The PDK used here is IHP SG13G2 with a modified .lib file: the timing, capacitance and power values were changed, while the .lef, .gds and wire RC files are unchanged. All results below are for the modified .lib, and differ from what the original PDK gives.

File: src/rtl/uart_echo_pkg.sv
// Shared types and constants for the UART echo master and its byte FIFO.
// Holds the FSM state encoding, UART status bit positions and echo FIFO depth.
// No logic lives here.
package uart_echo_pkg;

    typedef enum logic [2:0] {
        INIT,
        IDLE,
        RD,
        WR,
        GAP
    } state_t;

    localparam int RX_RDY     = 0;
    localparam int TX_EMPTY   = 1;
    localparam int FIFO_DEPTH = 4;

endpackage

File: src/rtl/uart_echo_fifo.sv
// Four-entry byte FIFO holding received bytes until they are echoed back.
// Latency: a pushed byte is visible on head_dat and level the next clock.
// Backpressure: push while full and pop while empty are ignored; the caller checks full/empty.
module uart_echo_fifo
    import uart_echo_pkg::*;
(
    input  logic       clk,
    input  logic       reset,
    input  logic       push,
    input  logic [7:0] push_dat,
    input  logic       pop,
    output logic [7:0] head_dat,
    output logic       full,
    output logic       empty,
    output logic [2:0] level
);

    logic [7:0] mem [FIFO_DEPTH];
    logic [1:0] wr_ptr;
    logic [1:0] rd_ptr;
    logic [2:0] count;
    logic       wr_en;
    logic       rd_en;

    assign full     = (count == 3'(FIFO_DEPTH));
    assign empty    = (count == 3'd0);
    assign level    = count;
    assign head_dat = mem[rd_ptr];
    assign wr_en    = push && !full;
    assign rd_en    = pop && !empty;

    // Pointers are two bits wide, so they wrap 3 -> 0 on their own.
    always_ff @(posedge clk or posedge reset) begin
        if (reset) begin
            wr_ptr <= 2'd0;
            rd_ptr <= 2'd0;
            count  <= 3'd0;
        end else begin
            if (wr_en) wr_ptr <= wr_ptr + 2'd1;
            if (rd_en) rd_ptr <= rd_ptr + 2'd1;
            count <= count + 3'(wr_en) - 3'(rd_en);
        end
    end

    always_ff @(posedge clk) begin
        if (wr_en) mem[wr_ptr] <= push_dat;
    end

endmodule

File: src/rtl/uart_echo_master.sv
// Bus master that programs the UART control register once, then echoes every received byte back.
// Latency: each access is ACCESS_CYCLES clocks, followed by GAP_CYCLES idle clocks and one IDLE decision clock.
// Backpressure: up to 4 bytes are buffered; further bytes are dropped and flagged. UART_ECHO_IRQ_EN gates reads on i_IRQ.
module uart_echo_master
    import uart_echo_pkg::*;
#(
    parameter int         ACCESS_CYCLES = 2,
    parameter int         GAP_CYCLES    = 2,
    parameter logic [7:0] CTRL_INIT     = 8'h02
) (
    input  logic       clk,
    input  logic       reset,
    input  logic       i_enable,
    output logic       o_RW,
    output logic       o_uart_data_ce,
    output logic       o_uart_control_ce,
    output logic [7:0] o_control,
    output logic [7:0] o_uart_wdata,
    input  logic [7:0] i_uart_rdata,
    input  logic [7:0] i_uart_status,
    input  logic       i_IRQ,
    output logic [2:0] o_level,
    output logic       o_overflow,
    output logic       o_busy
);

    localparam int CNT_MAX = (ACCESS_CYCLES > GAP_CYCLES) ? ACCESS_CYCLES : GAP_CYCLES;
    localparam int CW      = (CNT_MAX > 1) ? $clog2(CNT_MAX + 1) : 1;

    state_t        state;
    logic [CW-1:0] cnt;
    logic          acc_last;
    logic          gap_last;
    logic          rd_go;
    logic          wr_go;
    logic          fifo_push;
    logic          fifo_pop;
    logic          fifo_full;
    logic          fifo_empty;
    logic [7:0]    fifo_head;
    logic          unused_ok;

    assign acc_last = (cnt == CW'(ACCESS_CYCLES - 1));
    assign gap_last = (cnt == CW'(GAP_CYCLES - 1));

`ifdef UART_ECHO_IRQ_EN
    assign rd_go = i_enable && i_uart_status[RX_RDY] && !i_IRQ;
`else
    assign rd_go = i_enable && i_uart_status[RX_RDY];
`endif
    assign wr_go = i_enable && !fifo_empty && i_uart_status[TX_EMPTY];

    assign unused_ok = &{1'b0, i_IRQ, i_uart_status[7:2]};

    // Push and pop only on the final clock of an access, so a reset mid-access leaves no trace.
    assign fifo_push = (state == RD) && acc_last && !fifo_full;
    assign fifo_pop  = (state == WR) && acc_last;

    uart_echo_fifo u_fifo (
        .clk      (clk),
        .reset    (reset),
        .push     (fifo_push),
        .push_dat (i_uart_rdata),
        .pop      (fifo_pop),
        .head_dat (fifo_head),
        .full     (fifo_full),
        .empty    (fifo_empty),
        .level    (o_level)
    );

    always_ff @(posedge clk or posedge reset) begin
        if (reset) begin
            state             <= INIT;
            cnt               <= '0;
            o_RW              <= 1'b1;
            o_uart_data_ce    <= 1'b0;
            o_uart_control_ce <= 1'b0;
            o_control         <= 8'h00;
            o_uart_wdata      <= 8'h00;
            o_overflow        <= 1'b0;
            o_busy            <= 1'b0;
        end else begin
            case (state)
                INIT: begin
                    o_busy <= 1'b1;
                    // First clock out of reset only raises the enable; counting starts after.
                    if (!o_uart_control_ce) begin
                        o_uart_control_ce <= 1'b1;
                        o_RW              <= 1'b0;
                        o_control         <= CTRL_INIT;
                        cnt               <= '0;
                    end else if (acc_last) begin
                        o_uart_control_ce <= 1'b0;
                        o_RW              <= 1'b1;
                        o_control         <= 8'h00;
                        cnt               <= '0;
                        state             <= GAP;
                    end else begin
                        cnt <= cnt + CW'(1);
                    end
                end
                IDLE: begin
                    cnt <= '0;
                    if (rd_go) begin
                        o_uart_data_ce <= 1'b1;
                        o_RW           <= 1'b1;
                        o_busy         <= 1'b1;
                        state          <= RD;
                    end else if (wr_go) begin
                        o_uart_data_ce <= 1'b1;
                        o_RW           <= 1'b0;
                        o_uart_wdata   <= fifo_head;
                        o_busy         <= 1'b1;
                        state          <= WR;
                    end
                end
                RD, WR: begin
                    if (acc_last) begin
                        o_uart_data_ce <= 1'b0;
                        o_RW           <= 1'b1;
                        cnt            <= '0;
                        state          <= GAP;
                        if (state == RD && fifo_full) o_overflow <= 1'b1;
                    end else begin
                        cnt <= cnt + CW'(1);
                    end
                end
                GAP: begin
                    if (gap_last) begin
                        cnt    <= '0;
                        o_busy <= 1'b0;
                        state  <= IDLE;
                    end else begin
                        cnt <= cnt + CW'(1);
                    end
                end
                default: state <= IDLE;
            endcase
        end
    end

endmodule
File: config.mk
export PLATFORM = ihp-sg13g2
export DESIGN_NAME = uart_echo_master
export DESIGN_NICKNAME = d
export VERILOG_FILES = /design/src/rtl/uart_echo_pkg.sv /design/src/rtl/uart_echo_fifo.sv /design/src/rtl/uart_echo_master.sv
export SDC_FILE = /design/constraint.sdc
export NUM_CORES = 1
export LEC_CHECK = 0
export BUFFER_PORTS_ARGS = -buffer_cell sg13g2_buf_2
export CAP_MARGIN = 20
export CORE_ASPECT_RATIO = 1.1
export CORE_MARGIN = 24
export CORE_UTILIZATION = 39
export CTS_BUF_LIST = sg13g2_buf_16
export DETAILED_ROUTE_END_ITERATION = 7
export LIB_FILES = /design/modified/sg13g2_stdcell_typ_1p20V_25C.lib
export PLACE_DENSITY_LB_ADDON = 0.08
export SYNTH_ARGS = -nofsm -noshare
export SYNTH_HDL_FRONTEND = slang
export SYNTH_HIERARCHICAL = 1
export SYNTH_SLANG_ARGS = --single-unit
File: constraint.sdc
create_clock -name clk -period 2.35 [get_ports clk]
set_input_delay 0.3525 -clock clk [delete_from_list [all_inputs] [get_ports clk]]
set_output_delay 0.3525 -clock clk [all_outputs]
set_load 0.005 [all_outputs]
File: ihp-sg13g2_excerpts/config.mk
# From ihp-sg13g2/config.mk (excerpt)
# A value set with ?= is a default, which the design's own settings replace.
export DONT_USE_CELLS += \
sg13g2_lgcp_1 \
sg13g2_sighold \
sg13g2_slgcp_1 \
sg13g2_dfrbp_2
export IO_PLACER_V ?= Metal2
export IO_PLACER_H ?= Metal3
export MIN_ROUTING_LAYER    ?= Metal2
export MAX_ROUTING_LAYER    ?= Metal5
File: ihp-sg13g2_excerpts/tech.lef
# From ihp-sg13g2/lef/sg13g2_tech.lef (excerpt)
LAYER Metal2
  TYPE ROUTING ;
  DIRECTION VERTICAL ;
  PITCH 0.48 ;
  WIDTH 0.20 ;
END Metal2
LAYER Metal3
  TYPE ROUTING ;
  DIRECTION HORIZONTAL ;
  PITCH 0.42 ;
  WIDTH 0.20 ;
END Metal3
LAYER Metal4
  TYPE ROUTING ;
  DIRECTION VERTICAL ;
  PITCH 0.48 ;
  WIDTH 0.20 ;
END Metal4
LAYER Metal5
  TYPE ROUTING ;
  DIRECTION HORIZONTAL ;
  PITCH 0.42 ;
  WIDTH 0.20 ;
END Metal5
# From ihp-sg13g2/lef/sg13g2_stdcell.lef (excerpt)
SITE CoreSite
  CLASS CORE ;
  SIZE 0.48 BY 3.78 ;
END CoreSite
File: ihp-sg13g2_excerpts/setRC.tcl
# From ihp-sg13g2/setRC.tcl (excerpt)
# Resistance in kohm and capacitance in pF, per um of wire. Final timing uses extracted values instead.
set_layer_rc -layer Metal2 -resistance 2.53519E-03 -capacitance 1.69121E-04
set_layer_rc -layer Metal3 -resistance 1.54329E-03 -capacitance 1.82832E-04
set_layer_rc -layer Metal4 -resistance 6.31424E-04 -capacitance 1.66454E-04
set_layer_rc -layer Metal5 -resistance 6.84051E-04 -capacitance 8.57431E-05
set_wire_rc -signal -resistance 2.07259E-03 -capacitance 1.73072E-04
set_wire_rc -clock -resistance 2.48603E-03 -capacitance 1.44812E-04
File: ihp-sg13g2_excerpts/modified/cells.lib
/* modified .lib: these are not the original PDK's values */
/* An excerpt, not the whole library; the values are the modified ones that the flow read. Cells:
   for some kinds of gate, the type with the most instances after synthesis of the first run. Some
   cells of the worst setup path after synthesis of the first run are included. Delay tables are
   given for some arcs of that path, cut to the rows and columns near its slews and loads. Of an
   arc's conditions, only those that set its delay on the path are kept. The other tables are
   samples, cut to their first index points. Other cells, attributes and tables are omitted. */
/* /design/modified/sg13g2_stdcell_typ_1p20V_25C.lib (modified) */
library (sg13g2_stdcell_typ_1p20V_25C) {
  delay_model : table_lookup;
  capacitive_load_unit (1,pf);
  leakage_power_unit : "1pW";
  time_unit : "1ns";
  voltage_unit : "1V";
  input_threshold_pct_fall : 50;
  input_threshold_pct_rise : 50;
  nom_voltage : 1.2;
  output_threshold_pct_fall : 50;
  output_threshold_pct_rise : 50;
  slew_lower_threshold_pct_fall : 20;
  slew_lower_threshold_pct_rise : 20;
  slew_upper_threshold_pct_fall : 80;
  slew_upper_threshold_pct_rise : 80;
  power_lut_template (POWER_7x7ds1) {
    variable_1 : input_transition_time;
    variable_2 : total_output_net_capacitance;
  }
  lu_table_template (TIMING_DELAY_7x7ds1) {
    variable_1 : input_net_transition;
    variable_2 : total_output_net_capacitance;
  }
  power_lut_template (passive_POWER_7x1ds1) {
    variable_1 : input_transition_time;
  }
  cell (sg13g2_a21o_1) {
    area : 12.7008;
    cell_leakage_power : 277.018;
    pin (X) {
      direction : "output";
      function : "((A1*A2)+B1)";
      timing () {
        related_pin : "A1";
        timing_sense : positive_unate;
        timing_type : combinational;
        cell_rise (TIMING_DELAY_7x7ds1) {
          index_1 ("0.0186, 0.0966, 0.174");
          index_2 ("0.001, 0.0234");
          values ( \
            "0.0726918, 0.136314", \
            "0.104979, 0.168713", \
            "0.12786, 0.192605" \
          );
        }
      }
    }
    pin (A1) {
      direction : "input";
      capacitance : 0.00277193;
    }
    pin (A2) {
      direction : "input";
      capacitance : 0.00286349;
    }
    pin (B1) {
      direction : "input";
      capacitance : 0.00268426;
    }
  }
  cell (sg13g2_and3_1) {
    area : 12.7008;
    cell_leakage_power : 200.927;
    pin (X) {
      direction : "output";
      function : "(A*B*C)";
      timing () {
        related_pin : "C";
        timing_sense : positive_unate;
        timing_type : combinational;
        cell_rise (TIMING_DELAY_7x7ds1) {
          index_1 ("0.0186, 0.0966");
          index_2 ("0.001, 0.0234");
          values ( \
            "0.0854618, 0.148009", \
            "0.10956, 0.172649" \
          );
        }
      }
    }
    pin (A) {
      direction : "input";
      capacitance : 0.0019525;
    }
    pin (B) {
      direction : "input";
      capacitance : 0.0019361;
    }
    pin (C) {
      direction : "input";
      capacitance : 0.00194231;
    }
  }
  cell (sg13g2_buf_1) {
    area : 7.2576;
    cell_leakage_power : 146.722;
    pin (X) {
      direction : "output";
      function : "A";
    }
    pin (A) {
      direction : "input";
      capacitance : 0.00169754;
    }
  }
  cell (sg13g2_buf_8) {
    area : 23.5872;
    pin (X) {
      direction : "output";
      function : "A";
      timing () {
        related_pin : "A";
        timing_sense : positive_unate;
        timing_type : combinational;
        cell_rise (TIMING_DELAY_7x7ds1) {
          index_1 ("0.0186, 0.0966, 0.174");
          index_2 ("0.001, 0.1872");
          values ( \
            "0.0324048, 0.0746524", \
            "0.0543335, 0.0972631", \
            "0.0686001, 0.112668" \
          );
        }
      }
    }
    pin (A) {
      direction : "input";
      capacitance : 0.00642433;
    }
  }
  cell (sg13g2_dfrbpq_1) {
    area : 48.9888;
    cell_leakage_power : 469.675;
    pin (Q) {
      direction : "output";
      function : "IQ";
      timing () {
        related_pin : "CLK";
        timing_sense : non_unate;
        timing_type : rising_edge;
        cell_rise (TIMING_DELAY_7x7ds1) {
          index_1 ("0.0186, 0.0966, 0.174");
          index_2 ("0.001, 0.0234");
          values ( \
            "0.128176, 0.181676", \
            "0.158984, 0.212956", \
            "0.180033, 0.233905" \
          );
        }
      }
    }
    pin (CLK) {
      direction : "input";
      capacitance : 0.00265889;
      internal_power () {
        rise_power (passive_POWER_7x1ds1) {
          index_1 ("0.0186, 0.0966, 0.174");
          values ( \
            "0.015576, 0.0150313, 0.0150685" \
          );
        }
      }
    }
    pin (D) {
      direction : "input";
      capacitance : 0.00136284;
    }
    pin (RESET_B) {
      direction : "input";
      capacitance : 0.00488319;
    }
    ff (IQ,IQN) {
      clear : "RESET_B'";
      clocked_on : "CLK";
      next_state : "D";
    }
  }
  cell (sg13g2_inv_1) {
    area : 5.4432;
    cell_leakage_power : 83.1642;
    pin (Y) {
      direction : "output";
      function : "!(A)";
      timing () {
        related_pin : "A";
        timing_sense : negative_unate;
        timing_type : combinational;
        cell_rise (TIMING_DELAY_7x7ds1) {
          index_1 ("0.0186, 0.0966, 0.174");
          index_2 ("0.001, 0.0234");
          values ( \
            "0.0207703, 0.0857459", \
            "0.0402317, 0.128653", \
            "0.0499539, 0.16264" \
          );
        }
      }
    }
    pin (A) {
      direction : "input";
      capacitance : 0.00215059;
    }
  }
  cell (sg13g2_mux2_1) {
    area : 18.144;
    cell_leakage_power : 428.63;
    pin (X) {
      direction : "output";
      function : "(!S*A0)+(S*A1)";
      timing () {
        related_pin : "S";
        timing_sense : negative_unate;
        timing_type : combinational;
        when : "(A0 * !A1)";
        cell_fall (TIMING_DELAY_7x7ds1) {
          index_1 ("0.0186, 0.0966, 0.174");
          index_2 ("0.001, 0.0234");
          values ( \
            "0.0887085, 0.130998", \
            "0.110075, 0.152318", \
            "0.12369, 0.165858" \
          );
        }
      }
      internal_power () {
        related_pin : "S";
        rise_power (POWER_7x7ds1) {
          index_1 ("0.0186, 0.0966, 0.174");
          index_2 ("0.001, 0.0234, 0.039");
          values ( \
            "0.0129798, 0.013524, 0.0135634", \
            "0.0128492, 0.0133658, 0.0134493", \
            "0.0128045, 0.01322, 0.0133081" \
          );
        }
      }
    }
    pin (A0) {
      direction : "input";
      capacitance : 0.00278055;
    }
    pin (A1) {
      direction : "input";
      capacitance : 0.00288461;
    }
    pin (S) {
      direction : "input";
      capacitance : 0.00505031;
    }
  }
  cell (sg13g2_nand2b_1) {
    area : 9.072;
    cell_leakage_power : 115.756;
    pin (Y) {
      direction : "output";
      function : "!(!A_N*B)";
    }
    pin (A_N) {
      direction : "input";
      capacitance : 0.00170406;
    }
    pin (B) {
      direction : "input";
      capacitance : 0.00229928;
    }
  }
  cell (sg13g2_nand3b_1) {
    area : 12.7008;
    pin (Y) {
      direction : "output";
      function : "!(!A_N*B*C)";
      timing () {
        related_pin : "C";
        timing_sense : negative_unate;
        timing_type : combinational;
        cell_fall (TIMING_DELAY_7x7ds1) {
          index_1 ("0.0186, 0.0966, 0.174");
          index_2 ("0.001, 0.0234");
          values ( \
            "0.043369, 0.141344", \
            "0.0613596, 0.163405", \
            "0.0733896, 0.18218" \
          );
        }
      }
    }
    pin (A_N) {
      direction : "input";
      capacitance : 0.00168915;
    }
    pin (B) {
      direction : "input";
      capacitance : 0.00225955;
    }
    pin (C) {
      direction : "input";
      capacitance : 0.00227228;
    }
  }
  cell (sg13g2_nor2_1) {
    area : 7.2576;
    cell_leakage_power : 127.702;
    pin (Y) {
      direction : "output";
      function : "!(A+B)";
      internal_power () {
        related_pin : "B";
        rise_power (POWER_7x7ds1) {
          index_1 ("0.0186, 0.0966, 0.174");
          index_2 ("0.001, 0.0234, 0.039");
          values ( \
            "0.00229732, 0.00272701, 0.00272959", \
            "0.00221153, 0.00246651, 0.00250304", \
            "0.00237001, 0.00244376, 0.00246334" \
          );
        }
      }
    }
    pin (A) {
      direction : "input";
      capacitance : 0.00237173;
    }
    pin (B) {
      direction : "input";
      capacitance : 0.00227687;
    }
  }
  cell (sg13g2_nor2b_2) {
    area : 12.7008;
    pin (Y) {
      direction : "output";
      function : "!(A+!B_N)";
      timing () {
        related_pin : "B_N";
        timing_sense : positive_unate;
        timing_type : combinational;
        cell_rise (TIMING_DELAY_7x7ds1) {
          index_1 ("0.0186, 0.0966");
          index_2 ("0.001, 0.0468, 0.078");
          values ( \
            "0.0542045, 0.147648, 0.209608", \
            "0.080443, 0.173968, 0.236125" \
          );
        }
      }
    }
    pin (A) {
      direction : "input";
      capacitance : 0.00442389;
    }
    pin (B_N) {
      direction : "input";
      capacitance : 0.00209077;
    }
  }
  cell (sg13g2_o21ai_1) {
    area : 9.072;
    cell_leakage_power : 149.435;
    pin (Y) {
      direction : "output";
      function : "!((A1+A2)*B1)";
      timing () {
        related_pin : "A1";
        timing_sense : negative_unate;
        timing_type : combinational;
        cell_rise (TIMING_DELAY_7x7ds1) {
          index_1 ("0.0186, 0.0966");
          index_2 ("0.001, 0.0234, 0.039");
          values ( \
            "0.0421101, 0.140885, 0.20852", \
            "0.0600694, 0.1613, 0.229113" \
          );
        }
      }
    }
    pin (A1) {
      direction : "input";
      capacitance : 0.00374242;
    }
    pin (A2) {
      direction : "input";
      capacitance : 0.00370807;
    }
    pin (B1) {
      direction : "input";
      capacitance : 0.00356269;
    }
  }
  cell (sg13g2_or2_1) {
    area : 9.072;
    cell_leakage_power : 194.173;
    pin (X) {
      direction : "output";
      function : "(A+B)";
      timing () {
        related_pin : "A";
        timing_sense : positive_unate;
        timing_type : combinational;
        cell_rise (TIMING_DELAY_7x7ds1) {
          index_1 ("0.0186, 0.0966, 0.174");
          index_2 ("0.001, 0.0234");
          values ( \
            "0.0620034, 0.134575", \
            "0.102883, 0.176031", \
            "0.129247, 0.20335" \
          );
        }
      }
    }
    pin (A) {
      direction : "input";
      capacitance : 0.001975;
    }
    pin (B) {
      direction : "input";
      capacitance : 0.0018377;
    }
  }
  cell (sg13g2_tiehi) {
    area : 7.2576;
    cell_leakage_power : 48.1949;
    pin (L_HI) {
      direction : "output";
      function : "1";
    }
  }
  cell (sg13g2_xnor2_1) {
    area : 14.5152;
    cell_leakage_power : 290.203;
    pin (Y) {
      direction : "output";
      function : "!(A^B)";
      timing () {
        related_pin : "A";
        timing_sense : non_unate;
        timing_type : combinational;
        cell_rise (TIMING_DELAY_7x7ds1) {
          index_1 ("0.0186, 0.0966");
          index_2 ("0.001, 0.0234, 0.039");
          values ( \
            "0.0337256, 0.115577, 0.171335", \
            "0.0508014, 0.135521, 0.191505" \
          );
        }
      }
    }
    pin (A) {
      direction : "input";
      capacitance : 0.00432878;
    }
    pin (B) {
      direction : "input";
      capacitance : 0.003918;
    }
  }
}
The following results are with the modified .lib, not the original.
# Cells and area after synthesis of the first run, for the excerpt's cell types

Instances and area:

| cell type        | count | area (sq um) |
|---|---|---|
| dfrbpq_1         | 58    | 2841.4 |
| mux2_1           | 42    | 762.0 |
| nor2_1           | 13    | 94.3 |
| o21ai_1          | 10    | 90.7 |
| buf_1            | 10    | 72.6 |
| inv_1            | 10    | 54.4 |
| nand2b_1         | 7     | 63.5 |
| buf_8            | 6     | 141.5 |
| xnor2_1          | 4     | 58.1 |
| a21o_1           | 4     | 50.8 |
| nor2b_2          | 3     | 38.1 |
| and3_1           | 2     | 25.4 |
| nand3b_1         | 2     | 25.4 |
| or2_1            | 1     | 9.1 |
| tiehi            | 1     | 7.3 |
| other types (18) | 54    | 820.0 |
| total            | 227   | 5154.6 |

# Worst setup path after synthesis of the first run, arc by arc

No wires, ideal clock.

Kind: register to register
Clock arrival at the launching flip-flop: 0.0000 ns

Arc by arc:

| cell type | timing arc | edge in and out | input transition (ns) | fanout | load capacitance (pF) | arc delay (ns) | arrival at the output (ns) |
|---|---|---|---|---|---|---|---|
| dfrbpq_1  | CLK->Q     | rise->rise      | 0.0000                | 4      | 0.0098                | 0.1417         | 0.1417 |
| nor2b_2   | B_N->Y     | rise->rise      | 0.0416                | 6      | 0.0154                | 0.0913         | 0.2330 |
| nand3b_1  | C->Y       | rise->fall      | 0.0564                | 3      | 0.0066                | 0.0773         | 0.3103 |
| nor3_1    | C->Y       | fall->rise      | 0.0616                | 1      | 0.0130                | 0.1226         | 0.4329 |
| buf_16    | A->X       | rise->rise      | 0.1390                | 9      | 0.0239                | 0.0648         | 0.4976 |
| nor2b_2   | B_N->Y     | rise->rise      | 0.0150                | 2      | 0.0043                | 0.0598         | 0.5574 |
| and3_1    | C->X       | rise->rise      | 0.0269                | 1      | 0.0065                | 0.1035         | 0.6609 |
| buf_8     | A->X       | rise->rise      | 0.0382                | 8      | 0.0408                | 0.0470         | 0.7079 |
| mux2_1    | S->X       | rise->fall      | 0.0199                | 1      | 0.0014                | 0.0898         | 0.7977 |

Arrival: 0.7977 ns
Data required time: 2.2536 ns
Slack: 1.4559 ns

The following results are with the modified .lib, not the original.
==> results of run 1 <==
-- cell usage in the layout (no fill, tap or decap), types with 4 or more instances in the layout --
cell,n
nor3_1,7
nand3_1,4
nor2b_1,6
nand2_1,6
nor2_1,13
a21oi_1,4
buf_1,12
tiehi,32
buf_16,17
buf_2,29
o21ai_1,10
a21o_1,4
nand2b_1,7
tielo,7
inv_1,16
xnor2_1,4
mux2_1,42
mux4_1,8
dfrbpq_1,58
-- through the flow --
step                utilization  instance area [um^2]  hold WS [ps]
global route              0.487                  6250           230
detailed placement        0.424                  5440           207
global placement          0.424                  5440           211
finish                    0.487                  6250           211
CTS                       0.487                  6250           211
floorplan                     -                  5420           204
-- routing by layer --
layer / vias up / track usage
Metal5: - / 0
Metal4: 0 / 0
Metal3: 13 / 0.0754
Metal2: 786 / 0.114
Metal1: 958 / -
-- kinds of logic (layout without fill, tap and decap cells) --
kind of cell | count (synthesis) | count (layout) | synth area share
AO/OA/AOI/OAI | 22 | 22 | 0.0436
XOR/XNOR | 4 | 4 | 0.0113
flip-flops | 58 | 58 | 0.551
AND/OR/NAND/NOR | 59 | 59 | 0.107
buffers and inverters | 32 | 75 | 0.0771
multiplexers | 50 | 50 | 0.207
other | 2 | 39 | 0.00282
-- final cells by class --
type                    count  area (um^2)  share of cell area
repair buffers             41          350              0.0561
flip-flops and latches     58         2840               0.455
multi-input cells         135         1900               0.304
clock inverters             6         32.7             0.00523
inverters                  11         65.3              0.0105
clock buffers              17          771               0.123
tie cells                  39          283              0.0453
-- power breakdown --
part | switching, mW | internal, mW | total, mW
registers | 0.0827 | 2.32 | 2.40
logic | 0.172 | 0.313 | 0.486
clock network | 0.322 | 0.891 | 1.21
total | 0.577 | 3.53 | 4.10
-- worst min path at each step --
stage / end / slack (ps) / depth (start not counted)
floorplan: u_fifo/wr_ptr[0]$_DFFE_PP0P_ / 200 / 1
global placement: u_fifo/wr_ptr[0]$_DFFE_PP0P_ / 210 / 1
detailed placement: u_fifo/rd_ptr[0]$_DFFE_PP0P_ / 210 / 1
CTS: u_fifo/rd_ptr[0]$_DFFE_PP0P_ / 210 / 1
global route: u_fifo/rd_ptr[0]$_DFFE_PP0P_ / 230 / 1
finish: u_fifo/rd_ptr[0]$_DFFE_PP0P_ / 210 / 1
-- registers in the layout, indices dropped and copies added, names as in the netlist --
register,cells
o_RW,1
state,3
u_fifo/wr_ptr,2
o_overflow,1
u_fifo/rd_ptr,2
cnt,2
u_fifo/mem,32
o_uart_control_ce,1
o_uart_wdata,8
o_uart_data_ce,1
o_busy,1
o_control,1
u_fifo/level,3
-- worst max-delay path, delay by kind of cell (launching register included) --
kind	cells	cell delay [ps]
multiplexers	1	140
flip-flops	1	150
AND/OR/NAND/NOR	5	740
==> results.md, run 1 <==
- Outcome: finished, violations left
- Failing checks: max-fanout violations
- H-tree lvl count: 4
- Postcts setup bufs: 0
- CTS tree: done
- Avg Vias per Cell: 5.72
- Slowest cell on crit path: nand3_1
- Hold_buf cts: 0
- Cts bufs inserted: 17
- Critical Path End: u_fifo/mem[0][1]$_DFFE_PP_
- Worst r2r dst: u_fifo/mem[0][1]$_DFFE_PP_
- Final WS setup: 1220 ps
- Yosys top cell area share: 0.551
- Crit end category: flop
- Synth area leaders: dfrbpq_1 (55%), mux2_1 (15%), mux4_1 (5.9%)
- Drt pass-1 iters: 4
- Setup crit start kind: flop
- Overall Global Routing Usage: 0.0465
- WP data arrival: 1130 ps
- Iter 0 DRT Violations: 67
- First-pass GRT wire length: 13.1 mm
- Finished Layout Cells: 307
- Final hold violations: 0
- Worst skew pair latency: 100 ps
- Max Transition Viols Final: 0
- Hold_sp: u_fifo/rd_ptr[0]$_DFFE_PP0P_
- Hold WC Path Type: reg -> reg
- Clock buffer depth: 2
- Most common cell on crit path: nor2b_2
- Vias: 1757
- Post-DP HPWL: 5.92 mm
- Wire length on Metal4: 65 um
- Cell Chain, Critical Path: nor2b_2 -> nand3b_1 -> nor3_1 -> nor2b_2 -> nand3_1 -> mux2_1
- Maximum resistive drop on vdd: 10.1 mV
- Routed WL: 8.20 mm
- Top cell type by total area after synthesis: dfrbpq_1
- Die width: 158 um
- ANT cells: 0
- Nets: 323
- R2R Setup Slk: 1220 ps
- Placement Setup Slack: 1170 ps
- Fill cells: 724
- Number of max-cap violations: 0
- Synthesized cell area: 5150 um^2
- Pins over their fanout limit: 1
- RSZ-0062 raised after global routing: no
- Placed cell count: 284
- # DRC: 0
- Yosys reg bits: 58
- Metal2 wire length: 4.42 mm
- Row count: 31
- Final min period: 1130 ps
- Reg clk slew, reported paths: 10 ps
- Die span in y: 169 um
- Port Buffers: 29
- Relative slew slack: 0.827
- Pwr Total: 4.10 mW
- Synthesized instance count: 227
- IO Pins: 44
- Top Layer Used: Metal4
- Dominant synthesized flop cell: dfrbpq_1
- Core box area: 12800 um^2
- Layout cell share with drive strength beyond 1: 0.176
- Grt total ovfl: 0
- Final setup vio count: 0
- Pwr per Cell Area: 657 nW/um^2
- Mean area per synthesized cell: 22.7 um^2
- CTS sink cnt: 58
- Antenna-violating nets left: 0
- Most common cell in the netlist: dfrbpq_1
- TNS Setup: 0 ps
- CP required: 2350 ps
- Max FO, Critical Path: 8
- Netlist cell types: 33
- Max frequency: 0.884 GHz
- Crit-path max cell delay: 350 ps
- WL/cell: 26.7 um
- Register area share after synthesis: 0.551
- Final Cycle Share: 0.481
- Die ar.: 26600 um^2
- Worst slew pin tran: 433 ps
- Area Growth Syn to Fin: 21.2%
- Top post-synthesis cells by count: dfrbpq_1 (58), mux2_1 (42), nor2_1 (13)
- GPL Wtd Cong: 0.460
- Worst Setup SP: cnt[0]$_DFFE_PP0P_
- CTS-repair resized insts: 0
- Ys Warns: 4
- Vias in the first global route: 1911
- Tap Cells: 0
- Final clock skew: 2.93 ps
- Metal3 Wirelength: 3.71 mm
- Leak: 413 nW
- Critical path class: reg -> reg
- Starting density of the core: 0.402
- Worst r2r path cells: 6
- Reg2reg start: cnt[0]$_DFFE_PP0P_
- Largest net degree at the start of global routing: 17
- Antenna violations before repair: 0
- Root Buffer: buf_16
No activity file was read; power rests on OpenSTA's default activity.
==> run 2, diff against run 1 <==
clock period = 1.2 ns   (was 2.35 ns; I/O delays follow)
The following results are with the modified .lib, not the original.
==> results.md, run 2 (synthesized netlist as in run 1, its figures left out) <==
- Failing checks: max-fanout violations
- GRT Metal2 Usage: 0.105 (-0.00963)
- Critical path class: reg -> reg
- Multi-input logic area: 1900 um^2 (unchanged)
- Clock buffer depth: 2 (unchanged)
- WHS: 216 ps (+4.84 ps)
- CP required: 1200 ps (-1150 ps)
- Hold_buf cts: 0 (unchanged)
- GRT busiest layer: Metal2
- CTS-repair resized insts: 0 (unchanged)
- Worst skew pair latency: 100 ps (about the same)
- Register Area: 2840 um^2 (unchanged)
- GPL Wtd Cong: 0.460 (unchanged)
- ANT cells: 0 (unchanged)
- Tap Cells: 0 (unchanged)
- IO Pins: 44 (unchanged)
- Hold WC Path Type: in -> reg
- Max Transition Viols Final: 0 (unchanged)
- Vias in the first global route: 1895 (-0.84%)
- Nets: 328 (+1.5%)
- # DRC: 0 (unchanged)
- Postcts setup bufs: 0 (unchanged)
- CP Buf/Inv Count: 1 (+1)
- Iter 0 DRT Violations: 51 (-24%)
- Most common cell on crit path: nor2b_2
- Worst r2r path cells: 7 (+1)
- Crit end category: flop
- Final hold violations: 0 (unchanged)
- Worst slew pin tran: 218 ps (-215 ps)
- Number of max-cap violations: 0 (unchanged)
- Root Buffer: buf_16
- Final setup vio count: 0 (unchanged)
- Pwr per Cell Area: 1280 nW/um^2 (+95%)
- Relative slew slack: 0.913 (+0.0858)
- Core box area: 12800 um^2 (unchanged)
- Overall Global Routing Usage: 0.0445 (-0.00195)
- Row count: 31 (unchanged)
- Cell Chain, Critical Path: nor2b_2 -> nand3b_1 -> nor3_1 -> nor2b_2 -> and3_1 -> buf_2 -> mux2_1
- Cell family with most CP delay: simple AND/OR/NAND/NOR gates
- TNS Setup: 0 ps (unchanged)
- Routed WL: 8.13 mm (-0.85%)
- Die width: 158 um (unchanged)
- Crit path depth: 7 (+1)
- Maximum resistive drop on vdd: 26.7 mV (+160%)
- Most common cell after layout, fill and taps aside: dfrbpq_1
- Final clock skew: 3.71 ps (+0.786 ps)
- Leak: 410 nW (-0.90%)
- Fill cells: 726 (+0.28%)
- Cts bufs inserted: 17 (unchanged)
- Final min period: 933 ps (-198 ps)
- Metal4 usage: 0 (unchanged)
- RSZ-0062 raised after global routing: no
- CTS tree: done
- WP data arrival: 940 ps (-190 ps)
- Die ar.: 26600 um^2 (unchanged)
- Max frequency: 1.07 GHz (+21%)
- Most frequent cells in the layout: dfrbpq_1 (58), mux2_1 (42), buf_2 (33)
- Starting density of the core: 0.402 (unchanged)
- Final Cycle Share: 0.777 (+0.296)
- Largest register FFs: 32 (unchanged)
- Hold Path Stages: 2 (+1)
- Die span in y: 169 um (unchanged)
- Drt pass-1 iters: 4 (unchanged)
- Metal3 usage: 0.0760 (+0.000672)
- Vias: 1764 (+0.40%)
- Top Registers: u_fifo/mem (32), o_uart_wdata (8)
- Top reg by flops: u_fifo/mem
- Antenna violations before repair: 0 (unchanged)
- Outcome: finished, violations left
- CTS sink cnt: 58 (unchanged)
- H-tree lvl count: 4 (unchanged)
- Avg Vias per Cell: 5.65 (-1.2%)
- Slowest cell on crit path: dfrbpq_1
- WL/cell: 26.1 um (-2.4%)
- Port Buffers: 29 (unchanged)
- First-pass GRT wire length: 12.6 mm (-4.0%)
- Grt total ovfl: 0 (unchanged)
- Setup crit start kind: flop
- Pins over their fanout limit: 1 (unchanged)
- Post-DP HPWL: 6.03 mm (+1.8%)
- Crit-path max cell delay: 150 ps (-200 ps)
- Layout cell share with drive strength beyond 1: 0.186 (+0.0100)
- Largest net degree at the start of global routing: 17 (unchanged)
- Antenna-violating nets left: 0 (unchanged)
- Area Growth Syn to Fin: 22.0%
- Max FO, Critical Path: 8 (unchanged)
- Reg clk slew, reported paths: 10 ps (about the same)
[run 2: cell count changes in the layout (fill, tap and decap cells not counted), sizes merged]
cell,change
buf,+5
[run 2: power breakdown]
| part | switching (mW) | internal (mW) |
|---|---|---|
| Clock | 0.633 | 1.75 |
| Combinational | 0.339 | 0.620 |
| Sequential | 0.158 | 4.54 |
[run 2: worst register-to-register path: cells and delay by family, from the launching register on]
kind                   cells  stage delay, ps
buffers and inverters      1             100
AND/OR/NAND/NOR            5             470
flip-flops                 1             150
multiplexers               1             110
[run 2: path summary, 6_finish.rpt]
kind	start	to	slack (ps)
max in group asynchronous	reset	o_uart_data_ce$_DFFE_PP0P_	650
min in group asynchronous	reset	cnt[0]$_DFFE_PP0P_	390
min	i_uart_rdata[0]	u_fifo/mem[0][0]$_DFFE_PP_	220
max	cnt[0]$_DFFE_PP0P_	u_fifo/mem[2][1]$_DFFE_PP_	270
min reg2reg	o_uart_data_ce$_DFFE_PP0P_	o_uart_data_ce$_DFFE_PP0P_	220
max reg2reg	cnt[0]$_DFFE_PP0P_	u_fifo/mem[2][1]$_DFFE_PP_	270
[run 2: final cells by class]
class	instances	share of cell area
sequential	58	0.452
tie	39	0.0450
clock buffer	17	0.123
timing repair buffer	46	0.0626
multi-input combinational	135	0.302
clock inverter	6	0.00519
inverter	11	0.0104
[run 2: routing by layer]
metal	up-vias	routed length [um]
Metal2	762	4210
Metal4	0	172
Metal1	971	-
Metal5	-	0
Metal3	31	3750
[run 2: metrics by stage]
step | power [mW] | setup slack [ps] | instance area [um^2] | util | instances
5_1_grt | 8.32 | 164 | 6290 | 0.490 | 312
6_report | 8.04 | 267 | 6290 | 0.490 | 312
3_3_place_gp | 5.69 | 269 | 5480 | 0.428 | 289
3_5_place_dp | 5.69 | 271 | 5480 | 0.428 | 289
4_1_cts | 8.10 | 255 | 6290 | 0.490 | 312
2_1_floorplan | 5.48 | 306 | 5420 | - | 264
==> run 3, diff against run 2 <==
clock period = 0.8 ns   (was 1.2 ns; I/O delays follow)
The following results are with the modified .lib, not the original.
==> results.md, run 3 (synthesized netlist as in run 1, its figures left out) <==
- Outcome: finished, violations left
- Failing checks: max-fanout violations, negative setup slack
- Die width: 158 um (unchanged)
- Final min period: 816 ps (-117 ps)
- Layout cell share with drive strength beyond 1: 0.230 (+0.0442)
- Relative slew slack: 0.921 (+0.00731)
- Most common cell after layout, fill and taps aside: dfrbpq_1
- Antenna-violating nets left: 0 (unchanged)
- Final clock skew: 4.10 ps (+0.390 ps)
- Routed WL: 8.30 mm (+2.1%)
- Final Cycle Share: 1.02 (+0.243)
- Nets: 355 (+8.2%)
- Port Buffers: 29 (unchanged)
- Cell family with most CP delay: simple AND/OR/NAND/NOR gates
- Row count: 31 (unchanged)
- Final WS setup: -16.2 ps (-283 ps)
- Critical path class: reg -> reg
- R2R Setup Slk: -20 ps (-280 ps)
- Pins over their fanout limit: 1 (unchanged)
- ANT cells: 0 (unchanged)
- Die ar.: 26600 um^2 (unchanged)
- Largest register FFs: 32 (unchanged)
- CP Buf/Inv Count: 2 (+1)
- IO Pins: 44 (unchanged)
- First-pass GRT wire length: 13.1 mm (+4.0%)
- Starting density of the core: 0.402 (unchanged)
- Cell Chain, Critical Path: nor2b_2 -> nand3b_1 -> buf_2 -> nor3_2 -> nor2b_2 -> and3_1 -> buf_8 -> mux2_1
- Clock buffer depth: 2 (unchanged)
- Leak: 401 nW (-2.2%)
- CTS tree: done
- Max Transition Viols Final: 0 (unchanged)
- CTS sink cnt: 58 (unchanged)
- Most frequent cells in the layout: dfrbpq_1 (58), mux2_1 (42), buf_2 (40)
- Hold EP: u_fifo/mem[3][4]$_DFFE_PP_
- Vias: 1851 (+4.9%)
- Grt total ovfl: 0 (unchanged)
- Wire length on Metal4: 61 um (-65%)
- Post-DP HPWL: 6.35 mm (+5.4%)
- Max frequency: 1.23 GHz (+14%)
- Die span in y: 169 um (unchanged)
- Worst slew pin tran: 199 ps (-18.3 ps)
- Number of max-cap violations: 0 (unchanged)
- WL/cell: 24.5 um (-6.0%)
- Hold_sp: i_uart_rdata[4]
- Most common cell on crit path: nor2b_2
- Worst skew pair latency: 100 ps (about the same)
- Area Growth Syn to Fin: 28.3%
- Worst r2r dst: u_fifo/mem[2][3]$_DFFE_PP_
- Reg2reg start: cnt[0]$_DFFE_PP0P_
- Largest net degree at the start of global routing: 17 (unchanged)
- Hold_buf cts: 0 (unchanged)
- Root Buffer: buf_16
- Crit-path max cell delay: 140 ps (about the same)
- Core box area: 12800 um^2 (unchanged)
- Vias in the first global route: 2024 (+6.8%)
- Cts bufs inserted: 17 (unchanged)
- Fin util: 0.516 (+0.0252)
- Pwr per Cell Area: 1840 nW/um^2 (+44%)
- Slowest cell on crit path: dfrbpq_1
- Placement Setup Slack: -59.6 ps (-330 ps)
- Metal2 wire length: 4.50 mm (+6.8%)
- Tap Cells: 0 (unchanged)
- Antenna violations before repair: 0 (unchanged)
- Setup crit start kind: flop
- Reg clk slew, reported paths: 10 ps (about the same)
- Maximum resistive drop on vdd: 31.4 mV (+18%)
- Top Registers: u_fifo/mem (32), o_uart_wdata (8)
- H-tree lvl count: 4 (unchanged)
- Overall Global Routing Usage: 0.0458 (+0.00124)
- Hold Path Stages: 2 (unchanged)
- WP data arrival: 820 ps (-120 ps)
- Drt pass-1 iters: 4 (unchanged)
- Crit end category: flop
- Iter 0 DRT Violations: 59 (+16%)
- Max FO, Critical Path: 7 (-1)
- # DRC: 0 (unchanged)
- GPL Wtd Cong: 0.471 (+2.2%)
- RSZ-0062 raised after global routing: yes
- Top reg by flops: u_fifo/mem
- Worst r2r path cells: 8 (+1)
- Avg Vias per Cell: 5.46 (-3.4%)
- Final setup vio count: 12 (+12)
- Metal3 Wirelength: 3.74 mm (-0.21%)
- Hold WC Path Type: in -> reg
- Final hold violations: 0 (unchanged)
- CP required: 800 ps (-400 ps)
run 3: cell types whose count changed in the layout (fill, tap and decap cells not counted), sizes merged:
cell	change
buf	+27
run 3: final cells by class:
type                    count  area [um^2]
repair buffers             73          675
multi-input cells         135         1940
fillers                   718         6210
inverters                  11         65.3
flip-flops and latches     58         2840
tie cells                  39          283
clock buffers              17          771
clock inverters             6         32.7
run 3: power by group:
| group | switching, mW | internal (mW) |
|---|---|---|
| logic | 0.581 | 0.992 |
| registers | 0.207 | 6.82 |
| clock network | 0.925 | 2.62 |
| total | 1.71 | 10.4 |
run 3: repair_timing:
item,CTS,global route
cloned,0,0
setup buffers,0,3
resized for setup,13,11
setup endpoints to repair,34,47
pin swaps,3,2
run 3: how the worst max path moves through the flow:
stage | start | to | slack [ps] | depth (start not counted)
floorplan | cnt[0]$_DFFE_PP0P_ | u_fifo/mem[2][0]$_DFFE_PP_ | -50 | 8
global placement | cnt[0]$_DFFE_PP0P_ | u_fifo/mem[2][0]$_DFFE_PP_ | -60 | 8
detailed placement | cnt[0]$_DFFE_PP0P_ | u_fifo/mem[3][5]$_DFFE_PP_ | -60 | 9
CTS | cnt[0]$_DFFE_PP0P_ | u_fifo/mem[2][6]$_DFFE_PP_ | -20 | 8
global route | cnt[0]$_DFFE_PP0P_ | u_fifo/mem[2][6]$_DFFE_PP_ | -90 | 8
finish | cnt[0]$_DFFE_PP0P_ | u_fifo/mem[2][3]$_DFFE_PP_ | -20 | 8
run 3: worst register-to-register path, delay by kind of cell, from the launching register on:
family	cells	stage delay, ps
buffers and inverters	2	100
DFF	1	140
muxes	1	100
and+or+nand+nor	5	390
run 3: metrics by stage:
stage	cell area (um^2)	std cells	total power [mW]	hold slack (ps)	TNS (ps)
after detailed placement	5670	313	8.59	214	-1350
after floorplan	5440	264	8.22	204	-520
final	6610	339	12.1	157	-148
after global placement	5670	313	8.58	214	-1070
after CTS	6540	336	12.2	147	-229
after global routing	6610	339	12.5	150	-2210
run 3: routing by layer:
layer,GRT usage,vias to the layer above,part of all wire
Metal4,0,2,0.0073
Metal5,0,-,0.00036
Metal1,-,1019,-
Metal2,0.107,806,0.54
Metal3,0.0789,24,0.45
